### config.mk
export PLATFORM = asap7
export DESIGN_NAME = zero_cross_freq_meter_flat
export DESIGN_NICKNAME = d
export VERILOG_FILES = /design/src/rtl/zero_cross_freq_meter_if.sv /design/src/rtl/zero_cross_freq_meter.sv /design/src/flat_wrapper.sv
export SDC_FILE = /design/constraint.sdc
export NUM_CORES = 1
export LEC_CHECK = 0
export ABC_CLOCK_PERIOD_IN_PS = 830
export BUFFER_PORTS_ARGS = -buffer_cell BUFx4_ASAP7_75t_R
export CAP_MARGIN = 30
export CORE_AREA = 0.5 0.5 12.4 12.6
export CORNER = TC
export DETAILED_ROUTE_END_ITERATION = 7
export DIE_AREA = 0 0 12.9 13.1
export HOLD_SLACK_MARGIN = 2.0
export MAX_ROUTING_LAYER = M5
export PLACE_DENSITY_LB_ADDON = 0.1
export SETUP_SLACK_MARGIN = 5.0
export SLEW_MARGIN = 20
export SYNTH_ARGS = -nofsm -noshare
export SYNTH_HDL_FRONTEND = slang
export SYNTH_SLANG_ARGS = --single-unit
### constraint.sdc
# times in ps, capacitances in fF
create_clock -name clk -period 830 [get_ports clk]
set_input_delay 0 -clock clk [delete_from_list [all_inputs] [get_ports clk]]
set_output_delay 0 -clock clk [all_outputs]
set_load 2 [all_outputs]
### src/rtl/zero_cross_freq_meter_if.sv
// Sample-stream and result bundle shared by the zero-crossing frequency meter
// and whatever feeds it samples / consumes its measurements.
interface zero_cross_freq_meter_if #(
  parameter int SAMPLE_W = 24,
  parameter int COUNT_W  = 16
);
  logic                       sample_valid;
  logic signed [SAMPLE_W-1:0] sample;
  logic                       start;
  logic                       continuous;
  logic                       abort;
  logic        [COUNT_W-1:0]  freq;
  logic                       freq_valid;
  logic                       overflow;
  logic                       busy;

  modport master (
    output sample_valid, sample, start, continuous, abort,
    input  freq, freq_valid, overflow, busy
  );

  modport slave (
    input  sample_valid, sample, start, continuous, abort,
    output freq, freq_valid, overflow, busy
  );
endinterface

### src/rtl/zero_cross_freq_meter.sv
// Gated frequency meter: counts hysteresis-qualified rising zero crossings over
// GATE_SAMPLES sample strobes and publishes a latched count with a valid pulse.
module zero_cross_freq_meter #(
  parameter int SAMPLE_W     = 24,
  parameter int COUNT_W      = 16,
  parameter int GATE_SAMPLES = 48000,
  parameter int HYST         = 256
) (
  input  logic                     clk,
  input  logic                     resetn,
  zero_cross_freq_meter_if.slave   bus
);

  localparam int GATE_W = $clog2(GATE_SAMPLES + 1);

  localparam logic signed [SAMPLE_W-1:0] HYST_POS  = SAMPLE_W'(HYST);
  localparam logic signed [SAMPLE_W-1:0] HYST_NEG  = -HYST_POS;
  localparam logic        [COUNT_W-1:0]  CNT_MAX   = '1;
  localparam logic        [GATE_W-1:0]   GATE_LAST = GATE_W'(GATE_SAMPLES - 1);

  typedef enum logic [1:0] {
    ST_IDLE,
    ST_ARM,
    ST_GATE
  } state_t;

  // Assertion is immediate; release reaches the core one edge later, so the
  // second rising edge after resetn goes high is the first active one.
  logic rst_sync_n;

  // NOTE: every clocked process uses non-blocking (<=) assignments so all
  // registers update together from the values present before the edge.
  always_ff @(posedge clk or negedge resetn) begin
    if (!resetn) rst_sync_n <= 1'b0;
    else         rst_sync_n <= 1'b1;
  end

  state_t               state_q,    state_d;
  logic                 sign_pos_q, sign_pos_d;
  logic [COUNT_W-1:0]   cross_q,    cross_d;
  logic                 ovf_q,      ovf_d;
  logic [GATE_W-1:0]    gate_q,     gate_d;
  logic [COUNT_W-1:0]   freq_q,     freq_d;
  logic                 overflow_q, overflow_d;
  logic                 fvalid_q,   fvalid_d;

  logic                 is_pos, is_neg;
  logic                 rising;
  logic [COUNT_W-1:0]   cross_inc;
  logic                 ovf_inc;

  // Both operands are signed, so these are true two's-complement compares.
  assign is_pos = (bus.sample >= HYST_POS);
  assign is_neg = (bus.sample <= HYST_NEG);

  always_ff @(posedge clk or negedge rst_sync_n) begin
    if (!rst_sync_n) begin
      state_q    <= ST_IDLE;
      sign_pos_q <= 1'b0;
      cross_q    <= '0;
      ovf_q      <= 1'b0;
      gate_q     <= '0;
      freq_q     <= '0;
      overflow_q <= 1'b0;
      fvalid_q   <= 1'b0;
    end else begin
      state_q    <= state_d;
      sign_pos_q <= sign_pos_d;
      cross_q    <= cross_d;
      ovf_q      <= ovf_d;
      gate_q     <= gate_d;
      freq_q     <= freq_d;
      overflow_q <= overflow_d;
      fvalid_q   <= fvalid_d;
    end
  end

  always_comb begin
    // NOTE: every variable assigned below gets a default first, so no path
    // leaves one unassigned and no latch is inferred.
    state_d    = state_q;
    sign_pos_d = sign_pos_q;
    cross_d    = cross_q;
    ovf_d      = ovf_q;
    gate_d     = gate_q;
    freq_d     = freq_q;
    overflow_d = overflow_q;
    fvalid_d   = 1'b0;
    rising     = 1'b0;
    cross_inc  = cross_q;
    ovf_inc    = ovf_q;

    if (bus.abort) begin
      // Published result is left untouched; only the measurement is dropped.
      state_d = ST_IDLE;
      cross_d = '0;
      ovf_d   = 1'b0;
      gate_d  = '0;
    end else begin
      case (state_q)
        ST_IDLE: begin
          if (bus.start) state_d = ST_ARM;
        end

        ST_ARM: begin
          if (bus.sample_valid && (is_pos || is_neg)) begin
            sign_pos_d = is_pos;
            cross_d    = '0;
            ovf_d      = 1'b0;
            gate_d     = '0;
            state_d    = ST_GATE;
          end
        end

        ST_GATE: begin
          if (bus.sample_valid) begin
            rising = !sign_pos_q && is_pos;
            if (rising)                   sign_pos_d = 1'b1;
            else if (sign_pos_q && is_neg) sign_pos_d = 1'b0;

            if (rising) begin
              if (cross_q == CNT_MAX) ovf_inc   = 1'b1;
              else                    cross_inc = cross_q + 1'b1;
            end

            if (gate_q == GATE_LAST) begin
              // The closing sample's own crossing is part of this result.
              freq_d     = cross_inc;
              overflow_d = ovf_inc;
              fvalid_d   = 1'b1;
              cross_d    = '0;
              ovf_d      = 1'b0;
              gate_d     = '0;
              if (!bus.continuous) state_d = ST_IDLE;
            end else begin
              cross_d = cross_inc;
              ovf_d   = ovf_inc;
              gate_d  = gate_q + 1'b1;
            end
          end
        end

        default: state_d = ST_IDLE;
      endcase
    end
  end

  assign bus.freq       = freq_q;
  assign bus.overflow   = overflow_q;
  assign bus.freq_valid = fvalid_q;
  assign bus.busy       = (state_q != ST_IDLE);

endmodule
### src/flat_wrapper.sv
// flat-port wrapper written by rule: the top's interface ports become plain ports
module zero_cross_freq_meter_flat 
#(
  parameter int SAMPLE_W     = 24,
  parameter int COUNT_W      = 16,
  parameter int GATE_SAMPLES = 48000,
  parameter int HYST         = 256
)
  (clk, resetn, bus_sample_valid, bus_sample, bus_start, bus_continuous, bus_abort, bus_freq, bus_freq_valid, bus_overflow, bus_busy);
  zero_cross_freq_meter_if #(.SAMPLE_W(SAMPLE_W), .COUNT_W(COUNT_W)) bus_i ();
  input  logic clk;
  input  logic resetn;
  input wire logic [$bits(bus_i.sample_valid)-1:0] bus_sample_valid;
  input wire logic [$bits(bus_i.sample)-1:0] bus_sample;
  input wire logic [$bits(bus_i.start)-1:0] bus_start;
  input wire logic [$bits(bus_i.continuous)-1:0] bus_continuous;
  input wire logic [$bits(bus_i.abort)-1:0] bus_abort;
  output wire logic [$bits(bus_i.freq)-1:0] bus_freq;
  output wire logic [$bits(bus_i.freq_valid)-1:0] bus_freq_valid;
  output wire logic [$bits(bus_i.overflow)-1:0] bus_overflow;
  output wire logic [$bits(bus_i.busy)-1:0] bus_busy;
  assign bus_i.sample_valid = bus_sample_valid;
  assign bus_i.sample = bus_sample;
  assign bus_i.start = bus_start;
  assign bus_i.continuous = bus_continuous;
  assign bus_i.abort = bus_abort;
  assign bus_freq = bus_i.freq;
  assign bus_freq_valid = bus_i.freq_valid;
  assign bus_overflow = bus_i.overflow;
  assign bus_busy = bus_i.busy;
  zero_cross_freq_meter #(.SAMPLE_W(SAMPLE_W), .COUNT_W(COUNT_W), .GATE_SAMPLES(GATE_SAMPLES), .HYST(HYST)) u_core (.clk(clk), .resetn(resetn), .bus(bus_i));
endmodule
==> results.py, run 1 <==
metrics = {
    "sta": {
        "fin_skew_ps": 4.442,
        "tightest_slew_ps": 128.9,
        "max_freq_mhz": 2228,
        "rsz0062_at_grt": "false",
        "hold_viol_final": 0,
        "fin_crit_ps": 448.9,
        "maxSlewViolCount": 0,
        "timing.final.ws_setup_ps": 381.1,
        "fin_crit_sh_pct": 54.08,
        "fin_setup_tns_ps": 0,
        "setup_viol": 0,
        "slew_headroom_pct": 59.72,
    },
    "routing": {
        "ant_nets": 0,
        "dr_total_vias": 3659,
        "dr.pass1.iters": 4,
        "via_per_inst": 6.546,
        "route.final.wire_length_microns": 1023,
        "drc": 0,
        "first_iter_violations": 97,
        "avgRoutedWirePerCell_microns": 1.830,
    },
    "synthesis": {
        "synthDistinctLibCells": 44,
        "ys.warnings.count": 1,
        "yosys.area_share.simple_pct": 26.35,
        "synth_area_sq_um": 49.86,
        "synth_comb_area_leader": "simple AND/OR/NAND/NOR gates",
        "synth_top_area_share_pct": 41.81,
        "yosysTopAreaCell": "DFFASRHQNx1",
        "syn_avg_cell_area_sq_um": 0.1385,
        "synth_most_common_cell": "DFFASRHQNx1",
        "ys_ff_latch": 55,
        "ys_async_sr_fraction_pct": 100.0,
        "synth-compound-area-share_pct": 22.19,
        "postSynthCellCount": 360,
        "yosys-top-cells-area": "DFFASRHQNx1 (42%), AO21x1 (6.3%), OAI21x1 (4.4%)",
        "yosys.area_share.xor_xnor_pct": 2.602,
        "ys_seq_area_share_pct": 41.81,
        "synthTopCellsByCount": "DFFASRHQNx1 (55), INVx1 (47), AO21x1 (36), NAND2x1 (22)",
        "synthFlopType": "DFFASRHQNx1",
        "synth_fa_ha_area_share_pct": 0,
    },
    "power_and_ir_drop": {
        "cellLeakagePower_uw": 0.04684,
        "max-vdd-ir-drop_v": 0.0006586,
        "power_density_mw_per_mm2": 1964,
        "p_total_uw": 119.2,
    },
    "run": {
        "maxCapViolCount": 0,
    },
    "die": {
        "die_area_sq_um": 169.0,
        "io_pins": 49,
        "die_w_microns": 12.90,
        "start_util_pct": 35.49,
        "core_area_sq_um": 140.5,
        "placementRows": 44,
        "fp.dieH_microns": 13.10,
    },
    "cts": {
        "cts_tree": "built",
        "htreeDepth": 2,
        "clock-root-buffer": "BUFx4",
        "cts_max_path_buffers": 2,
        "cts_setup_buffers": 0,
        "clk_latency_ps": 62,
        "path_clk_slew_ps": 32,
        "cts_made_buffers": 5,
        "clock_sinks": 55,
    },
    "cells_and_area": {
        "fillers": 754,
        "num-nets-final": 500,
        "drive_above_1_share_pct": 29.51,
        "areaGrowthSynthToFinish_pct": 21.67,
        "diodes": 0,
        "fin_area_sq_um": 60.67,
    },
    "global_routing": {
        "grt_pass1_wl_microns": 1672,
        "grt_pass1_vias": 3467,
        "grt_max_degree": 55,
        "grt_overflow": 0,
        "grt_usage_pct": 10.35,
    },
    "setup_path": {
        "worstPathArrival_ps": 495,
        "path_max_fanout": 17,
        "required_ps": 876,
        "critPathLaunch": "u_core.gate_q[0]",
        "crit_path_start_kind": "register",
        "cp-end-kind": "register",
        "r2r_start": "u_core.gate_q[0]",
        "critPathKind": "register to register",
    },
    "placed_design": {
        "dpl-instance-area_sq_um": 58.39,
        "gp_congestion": 0.5492,
        "io_buffers": 48,
        "pre_cts_slack_ps": 382.6,
        "hpwl_microns": 742.8,
    },
    "hold_path": {
        "hold_class": "input pin to register",
        "min_from": "bus_sample_valid",
    },
    "run_status": {
        "outcome": "complete, no violations",
    },
}
==> routing by layer <==
| layer | vias up | routed length (microns) | global-route usage, % | share of wire [%] |
|---|---|---|---|---|
| M7 | - | 0 | - | 0 |
| M6 | 0 | 0 | - | 0 |
| M5 | 0 | 21 | 1.898 | 2.1 |
| M4 | 24 | 52 | 2.029 | 5.1 |
| M3 | 117 | 508 | 16.15 | 50 |
| M2 | 2087 | 441 | 18.72 | 43 |
| M1 | 1431 | - | - | - |
==> logic make-up after synthesis <==
kind of cell,after synthesis
buffers and inverters,62
other,1
AO/OA/AOI/OAI,100
flip-flops,55
XOR/XNOR,8
AND/OR/NAND/NOR,134
==> cell usage in the layout, fill, tap and decap left out, types with 3 or more instances in the layout <==
cell / instances
DFFASRHQNx1: 55
OA21x2: 18
TIEHIx1: 56
OR4x1: 13
OR2x2: 6
NAND2x1: 22
AND2x2: 13
BUFx4: 53
OR3x1: 19
AND4x1: 10
NAND3x1: 3
OA211x2: 4
AO21x1: 36
OAI21x1: 19
XNOR2x2: 6
OR5x1: 8
AOI21x1: 6
NOR2x1: 11
INVx1: 46
OA22x2: 7
BUFx2: 12
NOR3x1: 3
AND5x1: 3
AND3x1: 14
==> through the flow <==
stage	utilization [%]	cells	hold WS [ps]
finish	43.18	559	6.844
global route	43.18	559	5.945
CTS	42.76	556	2.295
detailed placement	41.56	537	-3.289
global placement	41.56	537	-3.330
floorplan	-	415	-21.16
==> path summary, 6_finish.rpt <==
path	endpoint	slack [ps]	cells past startpoint
max in group asynchronous	u_core.gate_q[12]	693	2
setup / recovery	u_core.bus.freq[12]	381	7
setup reg to reg	u_core.bus.freq[12]	381	7
min in group asynchronous	u_core.rst_sync_n	20	7
hold / removal	u_core.sign_pos_q	7	4
hold reg to reg	u_core.sign_pos_q	54	1
==> repair_timing <==
item | CTS | global route
gates resized for setup | 0 | 0
hold endpoints to repair | 11 | 1
hold buffers | 11 | 1
==> worst max-delay path: stages (launching register included) <==
cell	delay, ps
DFFASRHQNx1	87
OR4x2	65
OR4x2	60
NOR3x1	23
NAND2x1	45
INVx1	85
AND3x1	43
AO21x1	17
==> sequential cells by signal, indices dropped and copies added, names as in the netlist <==
signal / count
u_core.bus.freq: 16
u_core.bus.freq_valid: 1
u_core.bus.overflow: 1
u_core.cross_q: 16
u_core.gate_q: 16
u_core.ovf_q: 1
u_core.rst_sync_n: 1
u_core.sign_pos_q: 1
u_core.state_q: 2
==> cell type report <==
cell class,count,area (sq um),area share [%]
multi-input cells,242,25.50,42.03
inverters,48,2.129,3.509
clock buffers,6,0.6853,1.130
repair buffers,62,6.299,10.38
well taps,88,2.566,4.230
tie cells,56,2.449,4.037
flip-flops and latches,55,20.85,34.37
clock inverters,2,0.1895,0.3124
==> power by group <==
| part | leakage [uW] | internal, uW | switching, uW | total [uW] |
|---|---|---|---|---|
| clock network | 0.00107 | 16.4 | 26.9 | 43.3 |
| registers | 0.00805 | 47.3 | 2.22 | 49.5 |
| logic | 0.0377 | 11.4 | 14.9 | 26.4 |
(Power assumes the default switching activity.)
==> run 2, diff against run 1 <==
- ABC_CLOCK_PERIOD_IN_PS: 830 -> 363
- clock period: 830 -> 363 ps (I/O delays scaled with it)
==> run 2 against run 1 <==
Core utilization grew 1.3 points. First-iteration DRC count grew 30%. Cell count grew 3.6%. Non-clock buffer count grew 20. Sequential share of layout area shrank 1.0 points. Design area grew 3.1%. Clock skew shrank 0.17 ps. Clock power grew 140%. Register-to-register slack lost 360 ps. Sequential power grew 130%. Critical endpoint is now u_core.bus.freq[4]. Largest power group unchanged. Highest routed layer unchanged.
==> results.py, run 2 (synthesis gave the netlist of run 1 again) <==
metrics = {
    "cts": {
        "clock-root-buffer": "BUFx4",
        "cts_tree": "built",
        "clk_latency_ps": 61,
        "postCtsResizedCells": 0,
        "path_clk_slew_ps": 29,
        "cts_made_buffers": 5,
        "cts_max_path_buffers": 2,
        "clock_sinks": 55,
        "htreeDepth": 2,
    },
    "setup_path": {
        "cp-end-kind": "register",
        "path_cells": "OR4x2 > OR4x2 > NOR3x1 > NAND2x1 > INVx1 > BUFx3 > AO21x1",
        "crit_path_frequent_cell": "OR4x2",
        "critPathBufInv": 2,
        "path_max_fanout": 12,
        "crit_family": "simple AND/OR/NAND/NOR gates",
        "critical_path.slowest_cell": "DFFASRHQNx1",
        "cpPeakStageDelay_ps": 73,
        "worstPathArrival_ps": 392,
        "critPathKind": "register to register",
        "required_ps": 409,
        "crit_path_start_kind": "register",
    },
    "global_routing": {
        "grt_usage_pct": 10.26,
        "grt_max_degree": 55,
        "grt_overflow": 0,
        "grt_pass1_wl_microns": 1665,
        "grt_pass1_vias": 3514,
    },
    "die": {
        "die_area_sq_um": 169.0,
        "fp.dieH_microns": 13.10,
        "die_w_microns": 12.90,
        "start_util_pct": 35.49,
        "core_area_sq_um": 140.5,
        "placementRows": 44,
        "io_pins": 49,
    },
    "power_and_ir_drop": {
        "max-vdd-ir-drop_v": 0.001634,
        "cellLeakagePower_uw": 0.05116,
        "p_total_uw": 280.6,
        "power_density_mw_per_mm2": 4487,
    },
    "sta": {
        "rsz0062_at_grt": "false",
        "tightest_slew_ps": 116.6,
        "fin_setup_tns_ps": 0,
        "max_freq_mhz": 2891,
        "fin_skew_ps": 4.268,
        "slew_headroom_pct": 63.57,
        "maxSlewViolCount": 0,
        "hold_viol_final": 0,
        "fin_crit_sh_pct": 95.30,
        "fin_crit_ps": 345.9,
        "setup_viol": 0,
    },
    "routing": {
        "wl_m2_microns": 443,
        "dr_total_vias": 3698,
        "ant_nets": 0,
        "route.final.wire_length_microns": 1015,
        "routed.top_layer": "M5",
        "drc": 0,
        "via_per_inst": 6.387,
        "route.m3.wl_microns": 494,
        "first_iter_violations": 126,
        "avgRoutedWirePerCell_microns": 1.753,
        "m4_length_microns": 56,
        "dr.pass1.iters": 4,
    },
    "placed_design": {
        "gp_congestion": 0.5439,
        "hpwl_microns": 744.4,
        "dpl-instance-area_sq_um": 60.14,
        "io_buffers": 48,
        "dp.cells": 557,
    },
    "run_status": {
        "outcome": "complete, no violations",
    },
    "cells_and_area": {
        "diodes": 0,
        "fin_area_sq_um": 62.53,
        "areaGrowthSynthToFinish_pct": 25.41,
        "mostFrequentLayoutCells": "TIEHIx1 (56), DFFASRHQNx1 (55), BUFx4 (53)",
        "final_common_cell": "TIEHIx1",
        "num-nets-final": 520,
        "drive_above_1_share_pct": 32.38,
        "stdcell_count": 579,
    },
    "run": {
        "maxCapViolCount": 0,
    },
    "hold_path": {
        "hold_class": "input pin to asynchronous set/reset pin",
    },
}
run 2: stage by stage:
| step | utilization, % | worst slack (ps) | hold WS, ps |
|---|---|---|---|
| floorplan | - | 12.34 | -21.16 |
| global placement | 42.81 | 24.34 | -3.319 |
| detailed placement | 42.81 | 19.48 | -3.295 |
| CTS | 44.12 | 15.76 | 3.156 |
| global route | 44.51 | 6.071 | 3.275 |
| finish | 44.51 | 17.06 | 5.853 |
run 2: repair_timing:
action                    CTS  global route
hold buffers               12             0
hold endpoints to repair   11             0
setup buffers               0             0
run 2: worst min-delay path, stage by stage:
cell and delay [ps]:
BUFx2 13, BUFx2 15, BUFx2 15, BUFx4 21
BUFx2 16, BUFx2 16
run 2: layer usage:
layer,GRT usage (%),vias to the layer above
M7,-,-
M1,-,1471
M6,-,0
M4,1.981,24
M3,15.90,142
M2,18.65,2061
M5,1.923,0
run 2: worst paths after layout:
check                                  start            endpoint  slack [ps]  cells past startpoint
hold reg to reg            u_core.sign_pos_q   u_core.sign_pos_q          54                      1
min in group clk              bus_sample[23]   u_core.sign_pos_q           8                      5
setup / recovery            u_core.gate_q[3]  u_core.bus.freq[4]          17                      7
hold / removal                        resetn   u_core.rst_sync_n           6                      6
max in group asynchronous  u_core.rst_sync_n  u_core.bus.freq[7]         198                      3
setup reg to reg            u_core.gate_q[3]  u_core.bus.freq[4]          17                      7
run 2: where the power goes:
| group | total (uW) | switching (uW) | internal, uW | leakage (uW) |
|---|---|---|---|---|
| Combinational | 63.2 | 35.7 | 27.5 | 0.0419 |
| Sequential | 112 | 3.69 | 108 | 0.00805 |
| Clock | 106 | 58.5 | 47.0 | 0.00122 |
| Total | 281 | 97.9 | 183 | 0.0512 |
run 2: area by class of cell:
cell class / instances / area [sq um]
clock buffers: 7 / 0.8894
clock inverters: 1 / 0.07290
well taps: 88 / 2.566
repair buffers: 82 / 8.077
fillers: 741 / 77.96
multi-input cells: 242 / 25.50
flip-flops and latches: 55 / 20.85
inverters: 48 / 2.129
tie cells: 56 / 2.449
==> run 3, diff against run 2 <==
- ABC_CLOCK_PERIOD_IN_PS: 363 -> 360
- PLACE_DENSITY_LB_ADDON: 0.1 -> 0.05
- clock period: 363 -> 360 ps (I/O delays scaled with it)
==> run 3 against run 2 <==
Critical path depth shrank 1. Global-route usage rose by 0.39 points. Highest routed layer unchanged. Die area stayed put.
==> results.py, run 3 (synthesis gave the netlist of run 1 again) <==
metrics = {
    "routing": {
        "avgRoutedWirePerCell_microns": 1.827,
        "drc": 0,
        "via_per_inst": 6.509,
        "dr_total_vias": 3808,
        "route.final.wire_length_microns": 1069,
        "dr.pass1.iters": 3,
        "first_iter_violations": 56,
        "ant_nets": 0,
    },
    "placed_design": {
        "gp_congestion": 0.5469,
        "io_buffers": 48,
        "pre_cts_slack_ps": 19.26,
        "hpwl_microns": 792.9,
    },
    "global_routing": {
        "grt_usage_pct": 10.64,
        "grt_overflow": 0,
        "grt_max_degree": 55,
        "grt_pass1_vias": 3610,
        "grt_pass1_wl_microns": 1734,
    },
    "die": {
        "placementRows": 44,
        "die_area_sq_um": 169.0,
        "core_area_sq_um": 140.5,
        "fp.dieH_microns": 13.10,
        "io_pins": 49,
        "die_w_microns": 12.90,
        "start_util_pct": 35.49,
    },
    "power_and_ir_drop": {
        "p_int_uw": 166.9,
        "power_density_mw_per_mm2": 4210,
        "max-vdd-ir-drop_v": 0.001400,
        "cellLeakagePower_uw": 0.05205,
        "combPwrFrac_pct": 24.3,
        "clkPwrFrac_pct": 33.0,
        "p_sw_share_pct": 36.97,
        "p_sw_uw": 97.91,
        "share_seq_of_total_power_pct": 42.7,
    },
    "cts": {
        "path_clk_slew_ps": 31,
        "clock_sinks": 55,
        "clk_latency_ps": 62,
        "cts_made_buffers": 5,
        "clock-root-buffer": "BUFx4",
        "htreeDepth": 2,
        "postCtsHoldBufs": 12,
        "cts_setup_buffers": 0,
        "postCtsResizedCells": 0,
        "cts_tree": "built",
        "cts_max_path_buffers": 2,
    },
    "setup_path": {
        "crit_path_start_kind": "register",
        "worstPathArrival_ps": 388,
        "path_max_fanout": 6,
        "cp-end-kind": "register",
        "critPathKind": "register to register",
        "required_ps": 404,
    },
    "sta": {
        "maxSlewViolCount": 0,
        "slew_headroom_pct": 75.28,
        "whs_ps": 5.019,
        "fin_crit_sh_pct": 95.62,
        "fin_skew_ps": 4.643,
        "rsz0062_at_grt": "false",
        "fin_setup_tns_ps": 0,
        "max_freq_mhz": 2905,
        "hold_viol_final": 0,
        "fin_crit_ps": 344.2,
        "tightest_slew_ps": 79.10,
        "timing.final.ws_setup_ps": 15.78,
        "setup_viol": 0,
    },
    "cells_and_area": {
        "mostFrequentLayoutCells": "TIEHIx1 (56), DFFASRHQNx1 (55), BUFx4 (53)",
        "seq_area_sq_um": 20.85,
        "num-nets-final": 527,
        "multi_input_area_sq_um": 25.50,
        "drive_above_1_share_pct": 33.20,
        "fillers": 775,
        "diodes": 0,
        "final_common_cell": "TIEHIx1",
        "areaGrowthSynthToFinish_pct": 26.14,
    },
    "run_status": {
        "outcome": "complete, no violations",
    },
    "run": {
        "maxCapViolCount": 0,
    },
    "hold_path": {
        "hold_class": "input pin to asynchronous set/reset pin",
    },
}
## run 3: cell count changes in the layout (fill, tap and decap cells not counted), sizes merged
cell  before  now
BUF       89   95
## run 3: through the flow
stage	area [sq um]	total power [uW]	std cells	utilization (%)
2_1_floorplan	52.27	160.3	415	-
3_3_place_gp	60.81	177.1	564	43.29
3_5_place_dp	60.81	177.3	564	43.29
4_1_cts	62.34	265.4	583	44.38
5_1_grt	62.90	275.8	585	44.77
6_report	62.90	264.8	585	44.77
## run 3: worst max-delay path, cell delays in order (launching register included)
cell and delay, ps:
DFFASRHQNx1 64, OR5x1 71, OR5x1 71, AND3x2 38
AND5x1 37, OAI21x1 18, AND3x1 27
## run 3: layout make-up
type | instances | share of cell area [%]
Multi-Input combinational cell | 242 | 40.54
Inverter | 48 | 3.384
Clock inverter | 1 | 0.1159
Tie cell | 56 | 3.894
Sequential cell | 55 | 33.15
Clock buffer | 6 | 0.9272
Tap cell | 88 | 4.080
Timing Repair Buffer | 89 | 13.91
## run 3: layer usage
metal | vias up | GRT usage, % | wire, microns
M5 | 0 | 1.898 | 21
M6 | 0 | - | 0
M1 | 1484 | - | -
M4 | 25 | 2.196 | 58
M7 | - | - | 0
M2 | 2155 | 18.51 | 446
M3 | 144 | 17.18 | 542
## run 3: path summary, 6_finish.rpt
| kind | from | endpoint | slack (ps) | cells past startpoint |
|---|---|---|---|---|
| max in group asynchronous | u_core.rst_sync_n | u_core.bus.freq[11] | 195 | 3 |
| setup reg to reg | u_core.cross_q[4] | u_core.cross_q[10] | 16 | 6 |
| min in group clk | bus_sample[23] | u_core.sign_pos_q | 7 | 5 |
| setup / recovery | u_core.cross_q[4] | u_core.cross_q[10] | 16 | 6 |
| hold / removal | resetn | u_core.rst_sync_n | 5 | 6 |
| hold reg to reg | u_core.sign_pos_q | u_core.sign_pos_q | 55 | 1 |
## run 3: power groups by stage
stage                     sequential (uW)  clock, uW  combinational [uW]
after global routing                  113       94.7                67.6
final                                 113       87.3                64.4
after floorplan                       116          0                44.6
after CTS                             113       89.6                62.6
after global placement                117          0                60.0
after detailed placement              117          0                60.3
